===== config.mk =====
export PLATFORM = asap7
export DESIGN_NAME = transmit_state_machine
export DESIGN_NICKNAME = d
export VERILOG_FILES = /design/src/rtl/transmit_state_machine_pkg.sv /design/src/rtl/transmit_state_machine_tx_parity_gen.sv /design/src/rtl/transmit_state_machine.sv
export SDC_FILE = /design/constraint.sdc
export NUM_CORES = 1
export LEC_CHECK = 0
export BUFFER_PORTS_ARGS = -buffer_cell BUFx2_ASAP7_75t_R
export CAP_MARGIN = 20
export CORE_ASPECT_RATIO = 1.5
export CORE_MARGIN = 1
export CORE_UTILIZATION = 35
export CORNER = TC
export DETAILED_ROUTE_END_ITERATION = 8
export PLACE_DENSITY = 0.5
export REMOVE_ABC_BUFFERS = 1
export SLEW_MARGIN = 20
export SYNTH_ARGS = -nofsm -noshare
export SYNTH_HDL_FRONTEND = slang
export SYNTH_HIERARCHICAL = 1
export SYNTH_MINIMUM_KEEP_SIZE = 0
export SYNTH_SLANG_ARGS = --single-unit

===== constraint.sdc =====
# times in ps, capacitances in fF
create_clock -name MCLK -period 699 [get_ports MCLK]
set_input_delay 34.95 -clock MCLK [delete_from_list [all_inputs] [get_ports MCLK]]
set_output_delay 34.95 -clock MCLK [all_outputs]
set_load 3 [all_outputs]

===== src/rtl/transmit_state_machine_pkg.sv =====
// rtl/transmit_state_machine_pkg.sv - shared eUSCI UART state encodings, line levels and bit-order helper
package transmit_state_machine_pkg;

    typedef enum logic [2:0] {
        IDLE   = 3'd0,
        LOAD   = 3'd1,
        START  = 3'd2,
        DATA   = 3'd3,
        PARITY = 3'd4,
        STOP1  = 3'd5,
        STOP2  = 3'd6
    } uart_state_t;

    localparam logic STARTBIT = 1'b0;
    localparam logic STOPBIT  = 1'b1;
    localparam logic PAR_ODD  = 1'b0;
    localparam logic PAR_EVEN = 1'b1;

    // Arranges the character so the next bit on the line is always bit 0.
    function automatic logic [7:0] tx_order(input logic [7:0] d, input logic msb, input logic b7);
        logic [7:0] m;
        logic [7:0] r;
        m = b7 ? {1'b0, d[6:0]} : d;
        for (int i = 0; i < 8; i++) begin
            r[i] = m[7-i];
        end
        if (!msb) begin
            return m;
        end
        return b7 ? {1'b0, r[7:1]} : r;
    endfunction

endpackage


===== src/rtl/transmit_state_machine_tx_parity_gen.sv =====
// rtl/transmit_state_machine_tx_parity_gen.sv - combinational odd/even parity over 7 or 8 data bits
module tx_parity_gen
    import transmit_state_machine_pkg::*;
(
    input  logic [7:0] data,
    input  logic       b7,
    input  logic       par,
    output logic       parity
);

    logic [7:0] masked;

    assign masked = b7 ? {1'b0, data[6:0]} : data;
    assign parity = (^masked) ^ (par == PAR_ODD);

endmodule


===== src/rtl/transmit_state_machine.sv =====
// rtl/transmit_state_machine.sv - eUSCI UART transmit engine; TX_BREAK_EN enables break frames via wUCTXBRK
module transmit_state_machine
    import transmit_state_machine_pkg::*;
(
    input  logic       MCLK,
    input  logic       reset,
    input  logic       BITCLK,
    input  logic       wUCPEN,
    input  logic       wUCPAR,
    input  logic       wUCMSB,
    input  logic       wUC7BIT,
    input  logic       wUCSPB,
`ifdef TX_BREAK_EN
    input  logic       wUCTXBRK,
`endif
    input  logic [7:0] TxData,
    input  logic       TxIFG,
    output logic       Tx,
    output logic       TxBEN,
    output logic       rSetTxIFG,
    output logic       TxBusy
);

    uart_state_t state, state_n;

    logic       bitclk_d;
    logic       tick;
    logic       tx, tx_n;
    logic       txben, txben_n;
    logic       busy, busy_n;
    logic       set_ifg, set_ifg_n;
    logic [2:0] bitcnt, bitcnt_n;
    logic [7:0] shreg;
    logic       latch, shift, eof;
    logic       pen_l, b7_l, spb_l, brk_l, parity_l;
    logic       brk_in, parity_in;
    logic [2:0] last_bit;

`ifdef TX_BREAK_EN
    assign brk_in = wUCTXBRK;
`else
    assign brk_in = 1'b0;
`endif

    tx_parity_gen u_parity (
        .data   (TxData),
        .b7     (wUC7BIT),
        .par    (wUCPAR),
        .parity (parity_in)
    );

    assign last_bit = b7_l ? 3'd6 : 3'd7;

    // Registered edge detect: the tick lands one MCLK after BITCLK is seen high.
    always_ff @(posedge MCLK) begin
        if (reset) begin
            bitclk_d <= 1'b0;
            tick     <= 1'b0;
        end else begin
            bitclk_d <= BITCLK;
            tick     <= BITCLK & ~bitclk_d;
        end
    end

    always_ff @(posedge MCLK) begin
        if (reset) begin
            state    <= IDLE;
            tx       <= STOPBIT;
            txben    <= 1'b0;
            busy     <= 1'b0;
            set_ifg  <= 1'b0;
            bitcnt   <= 3'd0;
            shreg    <= 8'd0;
            pen_l    <= 1'b0;
            b7_l     <= 1'b0;
            spb_l    <= 1'b0;
            brk_l    <= 1'b0;
            parity_l <= 1'b0;
        end else begin
            state   <= state_n;
            tx      <= tx_n;
            txben   <= txben_n;
            busy    <= busy_n;
            set_ifg <= set_ifg_n;
            bitcnt  <= bitcnt_n;
            if (latch) begin
                shreg    <= tx_order(TxData, wUCMSB, wUC7BIT);
                pen_l    <= wUCPEN;
                b7_l     <= wUC7BIT;
                spb_l    <= wUCSPB;
                brk_l    <= brk_in;
                parity_l <= parity_in;
            end else if (shift) begin
                shreg <= {1'b0, shreg[7:1]};
            end
        end
    end

    always_comb begin
        state_n   = state;
        tx_n      = tx;
        txben_n   = txben;
        busy_n    = busy;
        set_ifg_n = 1'b0;
        bitcnt_n  = bitcnt;
        latch     = 1'b0;
        shift     = 1'b0;
        eof       = 1'b0;

        case (state)
            IDLE: begin
                tx_n = STOPBIT;
                if (!TxIFG) begin
                    latch     = 1'b1;
                    set_ifg_n = 1'b1;
                    txben_n   = 1'b1;
                    busy_n    = 1'b1;
                    state_n   = LOAD;
                end
            end
            LOAD: begin
                if (tick) begin
                    state_n = START;
                    tx_n    = STARTBIT;
                end
            end
            START: begin
                if (tick) begin
                    state_n  = DATA;
                    bitcnt_n = 3'd0;
                    tx_n     = shreg[0] & ~brk_l;
                end
            end
            DATA: begin
                if (tick) begin
                    if (bitcnt == last_bit) begin
                        if (pen_l) begin
                            state_n = PARITY;
                            tx_n    = parity_l & ~brk_l;
                        end else begin
                            state_n = STOP1;
                            tx_n    = STOPBIT;
                        end
                    end else begin
                        bitcnt_n = bitcnt + 3'd1;
                        shift    = 1'b1;
                        tx_n     = shreg[1] & ~brk_l;
                    end
                end
            end
            PARITY: begin
                if (tick) begin
                    state_n = STOP1;
                    tx_n    = STOPBIT;
                end
            end
            STOP1: begin
                if (tick) begin
                    if (spb_l) begin
                        state_n = STOP2;
                        tx_n    = STOPBIT;
                    end else begin
                        eof = 1'b1;
                    end
                end
            end
            STOP2: begin
                if (tick) begin
                    eof = 1'b1;
                end
            end
            default: begin
                state_n = IDLE;
                tx_n    = STOPBIT;
                txben_n = 1'b0;
                busy_n  = 1'b0;
            end
        endcase

        // Chaining skips LOAD so the next start bit follows the last stop bit directly.
        if (eof) begin
            if (!TxIFG) begin
                latch     = 1'b1;
                set_ifg_n = 1'b1;
                state_n   = START;
                tx_n      = STARTBIT;
            end else begin
                state_n = IDLE;
                tx_n    = STOPBIT;
                txben_n = 1'b0;
                busy_n  = 1'b0;
            end
        end
    end

    assign Tx        = tx;
    assign TxBEN     = txben;
    assign rSetTxIFG = set_ifg;
    assign TxBusy    = busy;

endmodule


==> flow_summary.yaml <==
critical_path:
  crit_end: "bitcnt[0]"
  ff2ff_setup_slack_ps: 391
  reg2reg_depth: 5
  worstSetupPathType: "flop to flop"
  r2r_end: "bitcnt[0]"
  rr_startpoint: "state[2]"
  startpoint_type: "flop"
  cp-end-kind: "flop"
  arrival_ps: 348
  cp.required_ps: 739
  cp-startpoint: "state[2]"
  crit_fanout: 10
yosys:
  synth_warnings: 33
  ys_ff_latch: 24
  avgSynthCellArea_sq_um: 0.122
  yosysUniqueCellTypes: 25
  ys_seq_area_share_pct: 30.5
  synthesis.area_sq_um: 23.0
  synthesis.instances: 189
clock_tree:
  cts_buffer_depth: 2
  cts_tree: "done"
  cts_setup_buffers: 0
  root_buffer: "BUFx2"
  cts_max_level: 1
  cts_buffers: 3
  clock_latency_ps: 50
  clkSinkCount: 24
  clkTransAtPathRegs_ps: 41
routing:
  wirelength_m2_um: 164
  vias: 1657
  routedWlPerCell_um: 1.67
  routed_wl_um: 456
  avgViaCountPerCell: 6.07
  drcViolationCount: 0
  wl_m4_um: 18
  firstDrtPassIters: 2
  drtIter0Drc: 26
  ant_nets: 0
  route.m3.wl_um: 262
finish:
  largest_register_ffs: 8
  top_regs: "shreg: 8 flops, bitcnt: 3 flops, state: 3 flops"
  drive_gt1_share_pct: 33.8
  final_cell_mix: "24 x DFFHQNx1, 24 x BUFx2, 20 x INVx1, 18 x OR3x1, 16 x OA211x2"
  area_delta_synth_final_pct: 12.8
  regArea_sq_um: 7.00
  layout.nets: 219
  fin_util_pct: 40.5
  diodes: 0
  multi_input_area_sq_um: 14.0
  fillCellCount: 339
  largest-register: "shreg"
outcome:
  status: "finished, final reports clean"
power:
  netSwitchingFraction_pct: 33.3
  pwr-share-clk_pct: 18.5
  pwr-share-comb_pct: 32.9
  p_int_uw: 70.9
  p_leak_uw: 0.0201
  pwr-share-seq_pct: 48.6
  vdd_drop_max_uv: 867
  p_sw_uw: 35.5
  powerDensity_nw_per_um2: 4110
floorplanning:
  die_h_um: 11.9
  core_area_sq_um: 64.0
  num_rows: 36
  initial_core_util_pct: 35.9
  pin_count: 21
  die-area_sq_um: 103
  die-width_um: 8.62
sta:
  tns_ps: 0
  finalMaxSlewViolations: 0
  relSlewSlack_pct: 71.3
  fin_crit_sh_pct: 44.0
  hold_violations: 0
  rsz0062_at_grt: "no"
  fin_skew_ps: 4.42
  fmax_mhz: 3250
  setup_violations: 0
  fin_crit_ps: 308
  tightest_slew_ps: 91.9
grt:
  grt-ovfl-total: 0
  grt_usage_pct: 5.73
  grt_pass1_vias: 1632
  grt_max_degree: 17
  grt_pass1_wl_um: 743
worst_hold_path:
  hp-class: "input port to flop"
flow_run:
  cap_viol_max_count: 0
placed_design:
  dpl.hpwl_um: 375
  gp_congestion: 0.524
  numPortBuffers: 20
==> layout make-up <==
class / instances / area share (%)
repair buffers: 21 / 5.91
clock buffers: 4 / 1.29
well taps: 72 / 8.10
flip-flops and latches: 24 / 27.0
inverters: 22 / 3.83
multi-input cells: 130 / 53.9
==> layer usage <==
layer,track usage (%),share of wire [%]
M2,10.5,36
M3,14.1,57
M4,0.790,3.9
M5,2.04,2.4
M6,0,0
M7,0,0
==> cell usage after synthesis, drive strengths merged <==
master   n  share of area, %
OR3     18               6.9
OR4      3               1.3
XOR2     2               1.4
AOI21    6               3.0
OAI21    5               2.5
OA211   16               8.1
AND2     7               2.7
DFFHQN  24                30
OAI22    6               3.8
BUF     13               4.5
NOR2     9               3.4
OA21     9               4.0
XNOR2    9               6.5
INV     22               4.3
NOR3     2               1.4
AND3     8               3.0
AO21    10               3.8
OR5      3               1.5
NAND2   12               4.6
OR2      2              0.76
AO221    3               1.9
==> critical path, stage by stage (launching register included) <==
cell      delay (ps)
DFFHQNx1          95
INVx2             26
OR4x1             68
NOR2x1            51
XNOR2x2           38
AND2x2            19
==> power by group through the flow <==
stage,clock network (uW),logic (uW),registers (uW)
2_1_floorplan,0,27.9,52.9
3_3_place_gp,0,34.8,53.6
3_5_place_dp,0,35.1,53.7
5_1_grt,21.1,36.7,52.1
4_1_cts,19.8,35.3,51.8
6_report,19.6,35.0,51.7
==> through the flow <==
stage / cells / hold slack, ps / cell area [sq um] / power (uW) / worst slack, ps
after floorplan: 176 / 29.7 / 21.9 / 80.8 / 413
after global placement: 268 / 49.9 / 25.5 / 88.5 / 402
after detailed placement: 268 / 51.0 / 25.5 / 88.8 / 397
after CTS: 273 / 9.48 / 25.9 / 107 / 393
after global routing: 273 / 10.9 / 25.9 / 110 / 379
final: 273 / 10.2 / 25.9 / 106 / 391
==> timing repair <==
| item | 4_1_cts | 5_1_grt |
|---|---|---|
| resized for setup | 0 | 0 |
| hold endpoints to repair | 2 | 0 |
| hold buffers | 1 | 0 |
| setup endpoints to repair | 0 | 0 |
==> kinds of logic (layout without fill, tap and decap cells) <==
| kind of cell | count (synthesis) | in the layout | synth area share (%) |
|---|---|---|---|
| flops | 24 | 24 | 30.5 |
| simple gates | 64 | 64 | 25.6 |
| buf+inv | 35 | 47 | 8.82 |
| xor+xnor | 11 | 11 | 7.93 |
| compound gates | 55 | 55 | 27.2 |
==> how the worst min path moves through the flow <==
stage / cells past startpoint / to / startpoint
3_5_place_dp: 1 / tick / bitclk_d
4_1_cts: 2 / shreg[7] / reset
6_report: 2 / shreg[7] / reset
2_1_floorplan: 1 / shreg[7] / reset
3_3_place_gp: 1 / tick / bitclk_d
5_1_grt: 2 / shreg[7] / reset
No activity file was read; power rests on OpenSTA's default activity.
